**config.mk**
```make
export PLATFORM = asap7
export DESIGN_NAME = key_conditioner_flat
export DESIGN_NICKNAME = d
export VERILOG_FILES = /design/src/rtl/key_conditioner_pkg.sv /design/src/rtl/key_conditioner_if.sv /design/src/rtl/key_channel.sv /design/src/rtl/key_conditioner.sv /design/src/flat_wrapper.sv
export SDC_FILE = /design/constraint.sdc
export NUM_CORES = 1
export LEC_CHECK = 0
export ABC_AREA = 1
export ABC_CLOCK_PERIOD_IN_PS = 245
export BUFFER_PORTS_ARGS = -buffer_cell BUFx2_ASAP7_75t_R
export CAP_MARGIN = 15
export CORE_ASPECT_RATIO = 0.6
export CORE_MARGIN = 1.5
export CORE_UTILIZATION = 25
export CORNER = TC
export CTS_BUF_LIST = BUFx16f_ASAP7_75t_R
export DETAILED_ROUTE_END_ITERATION = 10
export GPL_TIMING_DRIVEN = 1
export PLACE_DENSITY = 0.44
export SKIP_CTS_REPAIR_TIMING = 1
export SLEW_MARGIN = 25
export SYNTH_ARGS = -nofsm -noshare
export SYNTH_HDL_FRONTEND = slang
export SYNTH_SLANG_ARGS = --single-unit
```
**constraint.sdc**
```tcl
# times in ps, capacitances in fF
create_clock -name clk -period 245 [get_ports clk]
set_input_delay 12.25 -clock clk [delete_from_list [all_inputs] [get_ports clk]]
set_output_delay 12.25 -clock clk [all_outputs]
set_load 5 [all_outputs]
```
**src/rtl/key_conditioner_pkg.sv**
```systemverilog
// Shared constants for the push-button front end.
//   BTN_*        : bit positions of each button inside btn_raw
//   rep_state_e  : auto-repeat FSM states
//   max3()       : helper used to size the per-channel counters
package key_conditioner_pkg;

  localparam int NUM_BTN   = 6;
  localparam int BTN_MODE  = 0;
  localparam int BTN_BIT   = 1;
  localparam int BTN_ADD   = 2;
  localparam int BTN_SUB   = 3;
  localparam int BTN_SET   = 4;
  localparam int BTN_CLEAR = 5;

  typedef enum logic [1:0] {
    IDLE      = 2'd0,
    WAIT_HOLD = 2'd1,
    REPEAT    = 2'd2
  } rep_state_e;

  function automatic int max3(input int a, input int b, input int c);
    int m;
    m = (a > b) ? a : b;
    return (m > c) ? m : c;
  endfunction

endpackage

```
**src/rtl/key_conditioner_if.sv**
```systemverilog
// Button / command bundle between the board buttons and the control block.
//   en         : global enable
//   btn_raw    : raw asynchronous buttons [mode,bit,add,sub,set,clear]
//   mod_choose .. clear : single-cycle command pulses
//   any_held   : OR of all debounced levels
// master = button/stimulus side, slave = conditioner.
interface key_conditioner_if;
  import key_conditioner_pkg::*;

  logic               en;
  logic [NUM_BTN-1:0] btn_raw;
  logic               mod_choose;
  logic               bit_choose;
  logic               val_add;
  logic               val_sub;
  logic               val_set;
  logic               clear;
  logic               any_held;

  modport master (
    output en, btn_raw,
    input  mod_choose, bit_choose, val_add, val_sub, val_set, clear, any_held
  );

  modport slave (
    input  en, btn_raw,
    output mod_choose, bit_choose, val_add, val_sub, val_set, clear, any_held
  );

endinterface

```
**src/rtl/key_channel.sv**
```systemverilog
// One button channel: 2-flop synchroniser, debounce counter, stable level,
// and a press/auto-repeat FSM.
//   clk, reset : system clock, async active-low reset
//   i_en       : enable; low holds debounce and FSM in reset (sync keeps running)
//   i_raw      : raw asynchronous button
//   o_fire     : combinational "pulse next edge" request (registered by the top)
//   o_stable   : debounced level
// With REPEAT_EN=0 the FSM never leaves IDLE, so only the press fires.
module key_channel
  import key_conditioner_pkg::*;
#(
  parameter int DEBOUNCE_CYCLES = 16,
  parameter int HOLD_CYCLES     = 64,
  parameter int REPEAT_CYCLES   = 16,
  parameter bit REPEAT_EN       = 1'b0
) (
  input  logic clk,
  input  logic reset,
  input  logic i_en,
  input  logic i_raw,
  output logic o_fire,
  output logic o_stable
);

  localparam int CW = $clog2(max3(DEBOUNCE_CYCLES, HOLD_CYCLES, REPEAT_CYCLES)) + 1;
  localparam logic [CW-1:0] DB_LAST  = CW'(DEBOUNCE_CYCLES - 1);
  localparam logic [CW-1:0] HLD_LAST = CW'(HOLD_CYCLES - 1);
  localparam logic [CW-1:0] REP_LAST = CW'(REPEAT_CYCLES - 1);

  logic [1:0]    r_sync;
  logic [CW-1:0] r_db_cnt;
  logic          r_stable;
  logic          r_stable_d;
  logic          w_samp;
  logic          w_rise;

  rep_state_e    r_state, w_state_nxt;
  logic [CW-1:0] r_rep_cnt, w_rep_cnt_nxt;
  logic          w_fire;

  // Synchroniser runs regardless of i_en so a held button is seen at once on re-enable.
  always_ff @(posedge clk or negedge reset) begin
    if (!reset) r_sync <= '0;
    else        r_sync <= {r_sync[0], i_raw};
  end

  assign w_samp = r_sync[1];

  // Level only toggles after DEBOUNCE_CYCLES consecutive mismatching samples.
  always_ff @(posedge clk or negedge reset) begin
    if (!reset) begin
      r_db_cnt   <= '0;
      r_stable   <= 1'b0;
      r_stable_d <= 1'b0;
    end else if (!i_en) begin
      r_db_cnt   <= '0;
      r_stable   <= 1'b0;
      r_stable_d <= 1'b0;
    end else begin
      r_stable_d <= r_stable;
      if (w_samp == r_stable) begin
        r_db_cnt <= '0;
      end else if (r_db_cnt == DB_LAST) begin
        r_stable <= ~r_stable;
        r_db_cnt <= '0;
      end else begin
        r_db_cnt <= r_db_cnt + 1'b1;
      end
    end
  end

  assign w_rise = r_stable & ~r_stable_d;

  always_ff @(posedge clk or negedge reset) begin
    if (!reset) begin
      r_state   <= IDLE;
      r_rep_cnt <= '0;
    end else if (!i_en) begin
      r_state   <= IDLE;
      r_rep_cnt <= '0;
    end else begin
      r_state   <= w_state_nxt;
      r_rep_cnt <= w_rep_cnt_nxt;
    end
  end

  // A stable fall wins over a due repeat so nothing fires after release.
  always_comb begin
    w_state_nxt   = r_state;
    w_rep_cnt_nxt = r_rep_cnt;
    w_fire        = 1'b0;
    case (r_state)
      IDLE: begin
        w_rep_cnt_nxt = '0;
        if (w_rise) begin
          w_fire = 1'b1;
          if (REPEAT_EN) w_state_nxt = WAIT_HOLD;
        end
      end
      WAIT_HOLD: begin
        if (!r_stable) begin
          w_state_nxt   = IDLE;
          w_rep_cnt_nxt = '0;
        end else if (r_rep_cnt == HLD_LAST) begin
          w_fire        = 1'b1;
          w_state_nxt   = REPEAT;
          w_rep_cnt_nxt = '0;
        end else begin
          w_rep_cnt_nxt = r_rep_cnt + 1'b1;
        end
      end
      REPEAT: begin
        if (!r_stable) begin
          w_state_nxt   = IDLE;
          w_rep_cnt_nxt = '0;
        end else if (r_rep_cnt == REP_LAST) begin
          w_fire        = 1'b1;
          w_rep_cnt_nxt = '0;
        end else begin
          w_rep_cnt_nxt = r_rep_cnt + 1'b1;
        end
      end
      default: begin
        w_state_nxt   = IDLE;
        w_rep_cnt_nxt = '0;
      end
    endcase
  end

  assign o_fire   = w_fire & i_en;
  assign o_stable = r_stable;

endmodule

```
**src/rtl/key_conditioner.sv**
```systemverilog
// Six-button conditioner: synchronise, debounce, and pulse once per press;
// add/sub auto-repeat while held.
//   clk   : system clock
//   reset : async active-low reset
//   bus   : key_conditioner_if.slave (en, btn_raw in; command pulses, any_held out)
// Simultaneous add+sub fires cancel each other for that cycle only.
module key_conditioner
  import key_conditioner_pkg::*;
#(
  parameter int DEBOUNCE_CYCLES = 16,
  parameter int HOLD_CYCLES     = 64,
  parameter int REPEAT_CYCLES   = 16
) (
  input  logic              clk,
  input  logic              reset,
  key_conditioner_if.slave  bus
);

  logic [NUM_BTN-1:0] w_fire;
  logic [NUM_BTN-1:0] w_stable;
  logic [NUM_BTN-1:0] w_pulse_nxt;
  logic [NUM_BTN-1:0] r_pulse;

  for (genvar g = 0; g < NUM_BTN; g++) begin : g_ch
    key_channel #(
      .DEBOUNCE_CYCLES (DEBOUNCE_CYCLES),
      .HOLD_CYCLES     (HOLD_CYCLES),
      .REPEAT_CYCLES   (REPEAT_CYCLES),
      .REPEAT_EN       (g == BTN_ADD || g == BTN_SUB)
    ) u_ch (
      .clk      (clk),
      .reset    (reset),
      .i_en     (bus.en),
      .i_raw    (bus.btn_raw[g]),
      .o_fire   (w_fire[g]),
      .o_stable (w_stable[g])
    );
  end

  always_comb begin
    w_pulse_nxt = w_fire;
    if (w_fire[BTN_ADD] && w_fire[BTN_SUB]) begin
      w_pulse_nxt[BTN_ADD] = 1'b0;
      w_pulse_nxt[BTN_SUB] = 1'b0;
    end
    if (!bus.en) w_pulse_nxt = '0;
  end

  always_ff @(posedge clk or negedge reset) begin
    if (!reset) r_pulse <= '0;
    else        r_pulse <= w_pulse_nxt;
  end

  // Extra en gate so a pulse already registered is dropped the moment en falls.
  assign bus.mod_choose = r_pulse[BTN_MODE]  & bus.en;
  assign bus.bit_choose = r_pulse[BTN_BIT]   & bus.en;
  assign bus.val_add    = r_pulse[BTN_ADD]   & bus.en;
  assign bus.val_sub    = r_pulse[BTN_SUB]   & bus.en;
  assign bus.val_set    = r_pulse[BTN_SET]   & bus.en;
  assign bus.clear      = r_pulse[BTN_CLEAR] & bus.en;
  assign bus.any_held   = |w_stable;

endmodule

```
**src/flat_wrapper.sv**
```systemverilog
// flat-port wrapper written by rule: the top's interface ports become plain ports
module key_conditioner_flat import key_conditioner_pkg::*;
#(
  parameter int DEBOUNCE_CYCLES = 16,
  parameter int HOLD_CYCLES     = 64,
  parameter int REPEAT_CYCLES   = 16
)
  (clk, reset, bus_en, bus_btn_raw, bus_mod_choose, bus_bit_choose, bus_val_add, bus_val_sub, bus_val_set, bus_clear, bus_any_held);
  key_conditioner_if bus_i ();
  input  logic clk;
  input  logic reset;
  input wire logic [$bits(bus_i.en)-1:0] bus_en;
  input wire logic [$bits(bus_i.btn_raw)-1:0] bus_btn_raw;
  output wire logic [$bits(bus_i.mod_choose)-1:0] bus_mod_choose;
  output wire logic [$bits(bus_i.bit_choose)-1:0] bus_bit_choose;
  output wire logic [$bits(bus_i.val_add)-1:0] bus_val_add;
  output wire logic [$bits(bus_i.val_sub)-1:0] bus_val_sub;
  output wire logic [$bits(bus_i.val_set)-1:0] bus_val_set;
  output wire logic [$bits(bus_i.clear)-1:0] bus_clear;
  output wire logic [$bits(bus_i.any_held)-1:0] bus_any_held;
  assign bus_i.en = bus_en;
  assign bus_i.btn_raw = bus_btn_raw;
  assign bus_mod_choose = bus_i.mod_choose;
  assign bus_bit_choose = bus_i.bit_choose;
  assign bus_val_add = bus_i.val_add;
  assign bus_val_sub = bus_i.val_sub;
  assign bus_val_set = bus_i.val_set;
  assign bus_clear = bus_i.clear;
  assign bus_any_held = bus_i.any_held;
  key_conditioner #(.DEBOUNCE_CYCLES(DEBOUNCE_CYCLES), .HOLD_CYCLES(HOLD_CYCLES), .REPEAT_CYCLES(REPEAT_CYCLES)) u_core (.clk(clk), .reset(reset), .bus(bus_i));
endmodule
```
==> results.ini, run 1 <==
[logic_synthesis]
synthDistinctLibCells=29
syn_area_um2=66.81
synth-seq-area-share=0.5107
syn_avg_cell_area_um2=0.1576
netlist_top_cells_area=DFFASRHQNx1, NOR2x1, NAND2x1
syn_inst=424
netlist.top_cell.by_area=DFFASRHQNx1
synth_warnings=1
ys_ff_latch=90
synth_top_area_frac=0.5107

[clock_network]
clk_pin_slew_ps=12
insertion_delay_ps=50
cts_max_level=3
cts_tree=done
clockBufferDepth=2
root_buffer=BUFx16f
cts_sinks=90
numCtsBuffers=9

[status]
status=completed

[place]
dp_cells=624
hpwlAfterDp_um=766.4
port_buffers=15
gp_congestion=0.5301
dpl_cell_area_um2=74.74

[power_and_ir_drop]
p_leak_nw=53.55
p_per_area_nw_per_um2=9607
vdd.ir_drop.worst_uv=3551

[run]
cap_violations=0

[sta]
period_share=0.9723
slew_headroom=0.6274
setup-violations-final=0
slew_viol_final=0
post-route-min-period_ps=238.2
rsz0062_at_grt=no
worst_pin_slew_ps=119.2
hold_violations=0
timing.fmax_ghz=4.198
final.setup_skew_ps=3.887

[worst_hold_path]
hp-class=in2async

[floorplanning]
die_y_um=15.66
initial_core_util=0.2554
num_rows=46
die_w_um=24.10
core_area_um2=261.6
io_pins=16
die-area_um2=377.5

[cells_and_area]
finish.net_count=577
area_growth_pct=20.17
diodes=0
final_cell_area_um2=80.28
most-common-layout-cells=DFFASRHQNx1, TIEHIx1, INVx1
drive_above_1_share=0.2478
utilization=0.3069
instances_no_fill=665

[grt]
grt_pass1_vias=3715
grt_max_degree=37
grt_overflow=0
grt_pass1_wl_um=1787
grt_usage=0.03681

[detailed_routing]
dr_total_vias=3914
dr.pass1.iters=3
wl_m2_um=507
viasPerCell=5.886
ant_nets=0
wl_um=1074
route.m4.wl_um=59
dr.first_iter.drc_count=69
route.detailed.drc=0
wl_m3_um=483
wire_per_inst_um=1.615

[worst_setup_path]
critPathKind=reg2out
cp-start-kind=flip-flop
slowest_stage=DFFASRHQNx1
critPathMaxFanout=3
end_kind=primary output
arrival_ps=226
max_stage_delay_ps=61
cp.required_ps=233
crit_chain=BUFx3, INVx1, OR5x1, BUFx2

-- sequential cells by signal, summed over array words and instances (netlist names) --
name / count
u_core.g_ch.u_ch.o_stable: 6
u_core.g_ch.u_ch.r_db_cnt: 42
u_core.g_ch.u_ch.r_rep_cnt: 14
u_core.g_ch.u_ch.r_stable_d: 6
u_core.g_ch.u_ch.r_state: 4
u_core.g_ch.u_ch.r_sync: 12
u_core.r_pulse: 6
-- critical path: cells and delay by family, from the launching register on --
family / cells / cell delay (ps)
buffers and inverters: 3 / 66
DFF: 1 / 61
and+or+nand+nor: 1 / 49
-- metrics by stage --
stage | power [mW] | setup TNS, ps | worst slack, ps | hold slack, ps
after detailed placement | 0.3181 | 0 | 20.70 | 17.76
after global placement | 0.3180 | 0 | 20.61 | 17.65
after floorplan | 0.3039 | 0 | 32.67 | -8.913
after CTS | 0.7759 | -18.29 | -18.29 | -38.45
after global routing | 0.7998 | 0 | 0.9319 | 12.15
final | 0.7713 | 0 | 6.783 | 9.722
-- final cells by class --
class / count / area, µm²
inverter: 66 / 2.974
multi-input combinational: 264 / 29.20
sequential: 90 / 34.12
clock buffer: 9 / 2.887
fill: 1161 / 181.3
clock inverter: 7 / 0.7582
tie: 90 / 3.937
tap: 92 / 2.683
timing repair buffer: 47 / 3.718
-- routing by layer --
metal,track usage,share of wire,up-vias
M6,0,0,0
M2,0.08940,0.47,2259
M7,0,0,-
M1,-,-,1529
M5,0.01167,0.022,0
M3,0.06448,0.45,102
M4,0.01553,0.055,24
-- where the power goes --
group          switching, mW  internal (mW)  leakage (nW)
sequential           0.00580          0.260          13.2
clock                  0.189          0.264          5.21
combinational         0.0353         0.0167          35.1
-- cell usage after synthesis --
cell type,instances
XNOR2x2,6
NAND3x2,6
OA21x2,7
BUFx6f,1
NOR2x2,21
NAND3x1,9
INVx2,2
AOI21x1,14
DFFASRHQNx1,90
AO21x1,19
XOR2x2,7
OAI21x1,16
INVx4,1
NOR2x1,42
OR5x1,1
INVx1,63
BUFx2,1
AND3x4,1
AND2x2,21
OR2x2,1
AO31x2,1
TIEHIx1,1
AND3x1,36
NAND2x1,38
NAND2x2,2
NOR3x1,8
BUFx12f,1
OA211x2,3
OR3x1,5
-- kinds of logic after synthesis --
logic type / synth area share
compound gates: 0.09668
flops: 0.5107
xor+xnor: 0.03121
simple gates: 0.3093
buf+inv: 0.05151
other cells: 0.0006547
-- worst paths after layout --
kind                                            startpoint                         endpoint  slack [ps]  depth (start not counted)
setup / recovery              u_core.g_ch[0].u_ch.o_stable                     bus_any_held           7                          4
hold / removal                                       reset  u_core.g_ch[4].u_ch.r_db_cnt[1]          10                          3
setup reg to reg           u_core.g_ch[5].u_ch.r_db_cnt[0]  u_core.g_ch[5].u_ch.r_db_cnt[5]          20                          6
hold reg to reg              u_core.g_ch[4].u_ch.r_sync[0]    u_core.g_ch[4].u_ch.r_sync[1]          46                          1
max in group asynchronous                            reset  u_core.g_ch[2].u_ch.r_db_cnt[1]         148                          4
min in group clk                                    bus_en   u_core.g_ch[0].u_ch.r_stable_d          11                          3
Note: power is estimated with default switching activity, not from simulation.
==> run 2, diff against run 1 <==
--- a/config.mk
+++ b/config.mk
@@ -11,13 +11,14 @@
 export CAP_MARGIN = 15
 export CORE_ASPECT_RATIO = 0.6
 export CORE_MARGIN = 1.5
-export CORE_UTILIZATION = 25
+export CORE_UTILIZATION = 45
 export CORNER = TC
 export CTS_BUF_LIST = BUFx16f_ASAP7_75t_R
 export DETAILED_ROUTE_END_ITERATION = 10
 export GPL_TIMING_DRIVEN = 1
-export PLACE_DENSITY = 0.44
+export PLACE_DENSITY = 0.66
 export SKIP_CTS_REPAIR_TIMING = 1
+export SKIP_LAST_GASP = 1
 export SLEW_MARGIN = 25
 export SYNTH_ARGS = -nofsm -noshare
 export SYNTH_HDL_FRONTEND = slang
==> run 2 against run 1 <==
Effect of this change: power fell by 0.63%; maximum frequency rose by 1.8%; routed wire length fell by 6.3%; clock power fell by 1%.
==> results.ini, run 2 (synthesized netlist as in run 1, its figures left out) <==
[grt]
grt_max_degree=29
grt_pass1_wl_um=1686
grt_overflow=0
grt_pass1_vias=3644
grt_usage=0.05583

[floorplanning]
core_area_um2=144.3
initial_core_util=0.4631
die_w_um=18.73
die_y_um=12.44
num_rows=34
io_pins=16
die-area_um2=232.9

[worst_setup_path]
cp_common_cell=BUFx3
max_stage_delay_ps=59
cp-start-kind=flip-flop
slowest_stage=DFFASRHQNx1
crit_chain=BUFx3, INVx1, OR5x1, BUFx3
critPathKind=reg2out
critPathMaxFanout=3
cp.required_ps=233
arrival_ps=222
end_kind=primary output

[clock_network]
clk_pin_slew_ps=12
numCtsBuffers=9
cts_max_level=3
cts_sinks=90
clockBufferDepth=2
insertion_delay_ps=49
root_buffer=BUFx16f
cts_tree=done

[power_and_ir_drop]
vdd.ir_drop.worst_uv=4727
p_per_area_nw_per_um2=9657
p_leak_nw=53.50

[cells_and_area]
most-common-layout-cells=DFFASRHQNx1, TIEHIx1, INVx1
area_growth_pct=18.79
fillCellCount=697
final_cell_area_um2=79.36
diodes=0
regMostFlops=u_core.g_ch.u_ch.r_db_cnt
largest_register_ff_count=42
top_regs=u_core.g_ch.u_ch.r_db_cnt (42), u_core.g_ch.u_ch.r_rep_cnt (14), u_core.g_ch.u_ch.r_sync (12)
drive_above_1_share=0.2513
finish.net_count=577

[detailed_routing]
dr.first_iter.drc_count=73
viasPerCell=6.114
ant_nets=0
route.detailed.drc=0
wire_per_inst_um=1.569
wl_um=1006
dr.pass1.iters=3
dr_total_vias=3919

[place]
dpl_cell_area_um2=74.07
gp_congestion=0.5154
port_buffers=15
hpwlAfterDp_um=752.8

[sta]
post-route-min-period_ps=234.0
final.setup_skew_ps=4.162
rsz0062_at_grt=no
period_share=0.9550
worst_pin_slew_ps=110.2
slew_viol_final=0
tns_ps=0
timing.fmax_ghz=4.274
slew_headroom=0.6557
hold_violations=0
setup-violations-final=0

[status]
status=completed

[worst_hold_path]
hp-class=in2async

[run]
cap_violations=0

[run 2: cell count changes in the layout (fill, tap and decap cells not counted), moves of 2 or more]
cell,delta
BUFx2,-2
INVx5,+2
BUFx3,+3
INVx1,-2
[run 2: path summary, 6_finish.rpt]
| check | startpoint | slack (ps) | cells past startpoint | to |
|---|---|---|---|---|
| setup / recovery | u_core.g_ch[0].u_ch.o_stable | 11 | 4 | bus_any_held |
| hold / removal | reset | 0.4 | 3 | u_core.g_ch[5].u_ch.r_db_cnt[6] |
| setup reg to reg | u_core.g_ch[5].u_ch.r_db_cnt[0] | 18 | 6 | u_core.g_ch[5].u_ch.r_db_cnt[5] |
| hold reg to reg | u_core.g_ch[2].u_ch.r_sync[0] | 45 | 1 | u_core.g_ch[2].u_ch.r_sync[1] |
| max in group asynchronous | reset | 196 | 3 | u_core.g_ch[3].u_ch.r_db_cnt[2] |
| min in group clk | bus_en | 12 | 3 | u_core.g_ch[0].u_ch.r_stable_d |
[run 2: critical path: cells and delay by family, from the launching register on]
family                 cells  cell delay [ps]
AND/OR/NAND/NOR            1               51
buffers and inverters      3               62
flip-flops                 1               59
[run 2: layer usage]
layer  up-vias  GRT usage  wire, µm  share of wire
M6           0          0         0              0
M4          21    0.02061        68          0.068
M3         128     0.1021       471           0.47
M5           0    0.01321        17          0.017
M7           -          0         0              0
M1        1529          -         -              -
M2        2241     0.1390       449           0.45
[run 2: where the power goes]
part | internal (mW) | switching (mW) | leakage (nW) | total (mW)
logic | 0.0168 | 0.0352 | 35.1 | 0.0520
registers | 0.260 | 0.00575 | 13.2 | 0.266
clock network | 0.264 | 0.184 | 5.22 | 0.448
[run 2: final cells by class]
cell class | count | area [µm²] | share of cell area
clock buffer | 9 | 2.887 | 0.03638
clock inverter | 7 | 0.5540 | 0.006981
multi-input combinational | 264 | 29.20 | 0.3680
tie | 90 | 3.937 | 0.04961
sequential | 90 | 34.12 | 0.4299
timing repair buffer | 47 | 3.689 | 0.04648
tap | 68 | 1.983 | 0.02499
inverter | 66 | 2.989 | 0.03766
[run 2: per-stage QoR]
stage	util	total power [mW]	hold WS, ps	instances	worst slack [ps]
floorplan	-	0.3039	-8.913	513	32.67
global placement	0.5134	0.3177	17.77	601	22.54
detailed placement	0.5134	0.3182	17.75	601	18.69
CTS	0.5373	0.7664	-37.06	617	-22.25
global route	0.5501	0.7900	3.793	641	2.342
finish	0.5501	0.7664	0.4324	641	11.03
==> run 3, diff against run 2 <==
--- a/config.mk
+++ b/config.mk
@@ -9,6 +9,8 @@
 export ABC_CLOCK_PERIOD_IN_PS = 245
 export BUFFER_PORTS_ARGS = -buffer_cell BUFx2_ASAP7_75t_R
 export CAP_MARGIN = 15
+export CELL_PAD_IN_SITES_DETAIL_PLACEMENT = 1
+export CELL_PAD_IN_SITES_GLOBAL_PLACEMENT = 1
 export CORE_ASPECT_RATIO = 0.6
 export CORE_MARGIN = 1.5
 export CORE_UTILIZATION = 45
@@ -16,7 +18,8 @@
 export CTS_BUF_LIST = BUFx16f_ASAP7_75t_R
 export DETAILED_ROUTE_END_ITERATION = 10
 export GPL_TIMING_DRIVEN = 1
-export PLACE_DENSITY = 0.66
+export PLACE_DENSITY = 0.76
+export REMOVE_ABC_BUFFERS = 1
 export SKIP_CTS_REPAIR_TIMING = 1
 export SKIP_LAST_GASP = 1
 export SLEW_MARGIN = 25
==> run 3 against run 2 <==
Effect of this change: routed wire length is 6.7% higher; clock skew is 0.31 ps lower; cell area is 0.26% higher; worst hold slack better by 2.3 ps; via count is 0.64% higher; non-clock buffer count is 3 higher; maximum frequency is 2.9% lower; critical path depth is 2 higher; flip-flop and latch count stayed put; first-iteration DRC count is 2.7% higher; highest routed layer unchanged.
==> results.ini, run 3 (synthesized netlist as in run 1, its figures left out) <==
[cells_and_area]
finish.net_count=580
utilization=0.5515
fillCellCount=962
regMostFlops=u_core.g_ch.u_ch.r_db_cnt
largest_register_ff_count=42
area_growth_pct=19.10
diodes=0
most-common-layout-cells=DFFASRHQNx1, TIEHIx1, INVx1
top_regs=u_core.g_ch.u_ch.r_db_cnt (42), u_core.g_ch.u_ch.r_rep_cnt (14), u_core.g_ch.u_ch.r_sync (12)
drive_above_1_share=0.2517
final_cell_area_um2=79.56

[power_and_ir_drop]
power_switching_share=0.2852
p_per_area_nw_per_um2=9476
power_switching_uw=215.0
vdd.ir_drop.worst_uv=6106
seq_power_share=0.353
power.internal_uw=538.8
p_leak_nw=53.83
p_clk_frac=0.576
pwr-share-comb=0.071
power_uw=753.9

[grt]
grt_max_degree=35
grt_pass1_wl_um=1776
grt_pass1_vias=3741
grt_overflow=0
grt_usage=0.05896

[detailed_routing]
dr_total_vias=3944
viasPerCell=6.124
dr.pass1.iters=4
ant_nets=0
dr.first_iter.drc_count=75
wire_per_inst_um=1.666
wl_um=1073
route.detailed.drc=0

[sta]
post-route-min-period_ps=241.0
timing.fmax_ghz=4.149
worst_pin_slew_ps=78.82
final.setup_skew_ps=3.851
hold_violations=0
slew_viol_final=0
period_share=0.9838
slew_headroom=0.7537
setup-violations-final=0
whs_ps=2.770

[worst_setup_path]
crit_family=flip-flops
critPathMaxFanout=4
cp-start-kind=flip-flop
end_kind=flip-flop
crit_chain=BUFx3, XNOR2x2, NOR2x2, OA21x2, INVx1, NOR3x1
arrival_ps=269
cp.required_ps=273
max_stage_delay_ps=77
critPathKind=reg2reg
slowest_stage=DFFASRHQNx1
path_buf_inv=2

[clock_network]
cts_tree=done
cts_sinks=90
cts_max_level=3
clk_pin_slew_ps=13
root_buffer=BUFx16f
clockBufferDepth=2
numCtsBuffers=9
insertion_delay_ps=48

[worst_hold_path]
hp-class=in2async

[floorplanning]
io_pins=16
initial_core_util=0.4631
die-area_um2=232.9
core_area_um2=144.3
die_y_um=12.44
num_rows=34
die_w_um=18.73

[place]
dpl_cell_area_um2=74.12
port_buffers=15
gp_congestion=0.5338
hpwlAfterDp_um=806.3

[run]
cap_violations=0

[status]
status=completed

run 3: worst paths after layout:
kind | startpoint | to | slack [ps] | cells past startpoint
worst max-delay path | u_core.g_ch[3].u_ch.o_stable | u_core.g_ch[3].u_ch.r_db_cnt[4] | 4 | 6
worst min register to register | u_core.g_ch[2].u_ch.r_sync[0] | u_core.g_ch[2].u_ch.r_sync[1] | 46 | 1
min in group clk | bus_en | u_core.g_ch[3].u_ch.r_stable_d | 14 | 3
max in group asynchronous | reset | u_core.g_ch[5].u_ch.r_sync[1] | 167 | 4
worst min-delay path | reset | u_core.g_ch[2].u_ch.r_sync[1] | 3 | 3
worst max register to register | u_core.g_ch[3].u_ch.o_stable | u_core.g_ch[3].u_ch.r_db_cnt[4] | 4 | 6
run 3: routing by layer:
layer  share of wire  track usage  wire length (µm)
M7                 0            0                 0
M6                 0            0                 0
M5             0.017      0.01267                18
M4             0.056      0.01959                60
M3              0.48       0.1125               520
M2              0.44       0.1442               474
run 3: final cells by class:
type | instances | area (µm²) | area share
inverter | 66 | 2.989 | 0.03757
multi-input combinational | 264 | 29.20 | 0.3671
tap | 68 | 1.983 | 0.02492
tie | 90 | 3.937 | 0.04948
clock buffer | 9 | 2.887 | 0.03628
sequential | 90 | 34.12 | 0.4288
timing repair buffer | 50 | 3.980 | 0.05003
clock inverter | 7 | 0.4666 | 0.005864
run 3: through the flow:
| stage | setup TNS (ps) | worst slack, ps | std cells |
|---|---|---|---|
| floorplan | 0 | 32.67 | 510 |
| global placement | 0 | 22.50 | 601 |
| detailed placement | 0 | 19.48 | 601 |
| CTS | -13.86 | -13.86 | 617 |
| global route | -4.675 | -3.342 | 644 |
| finish | 0 | 3.975 | 644 |
run 3: power groups by stage:
| stage | logic [mW] | registers, mW | clock network [mW] |
|---|---|---|---|
| after floorplan | 0.0303 | 0.271 | 0 |
| after global placement | 0.0469 | 0.271 | 0 |
| after detailed placement | 0.0472 | 0.272 | 0 |
| after CTS | 0.0473 | 0.267 | 0.440 |
| after global routing | 0.0571 | 0.267 | 0.455 |
| final | 0.0533 | 0.266 | 0.434 |
run 3: worst min-delay path, delay by kind of cell:
kind,cells,cell delay (ps)
buffers and inverters,3,61
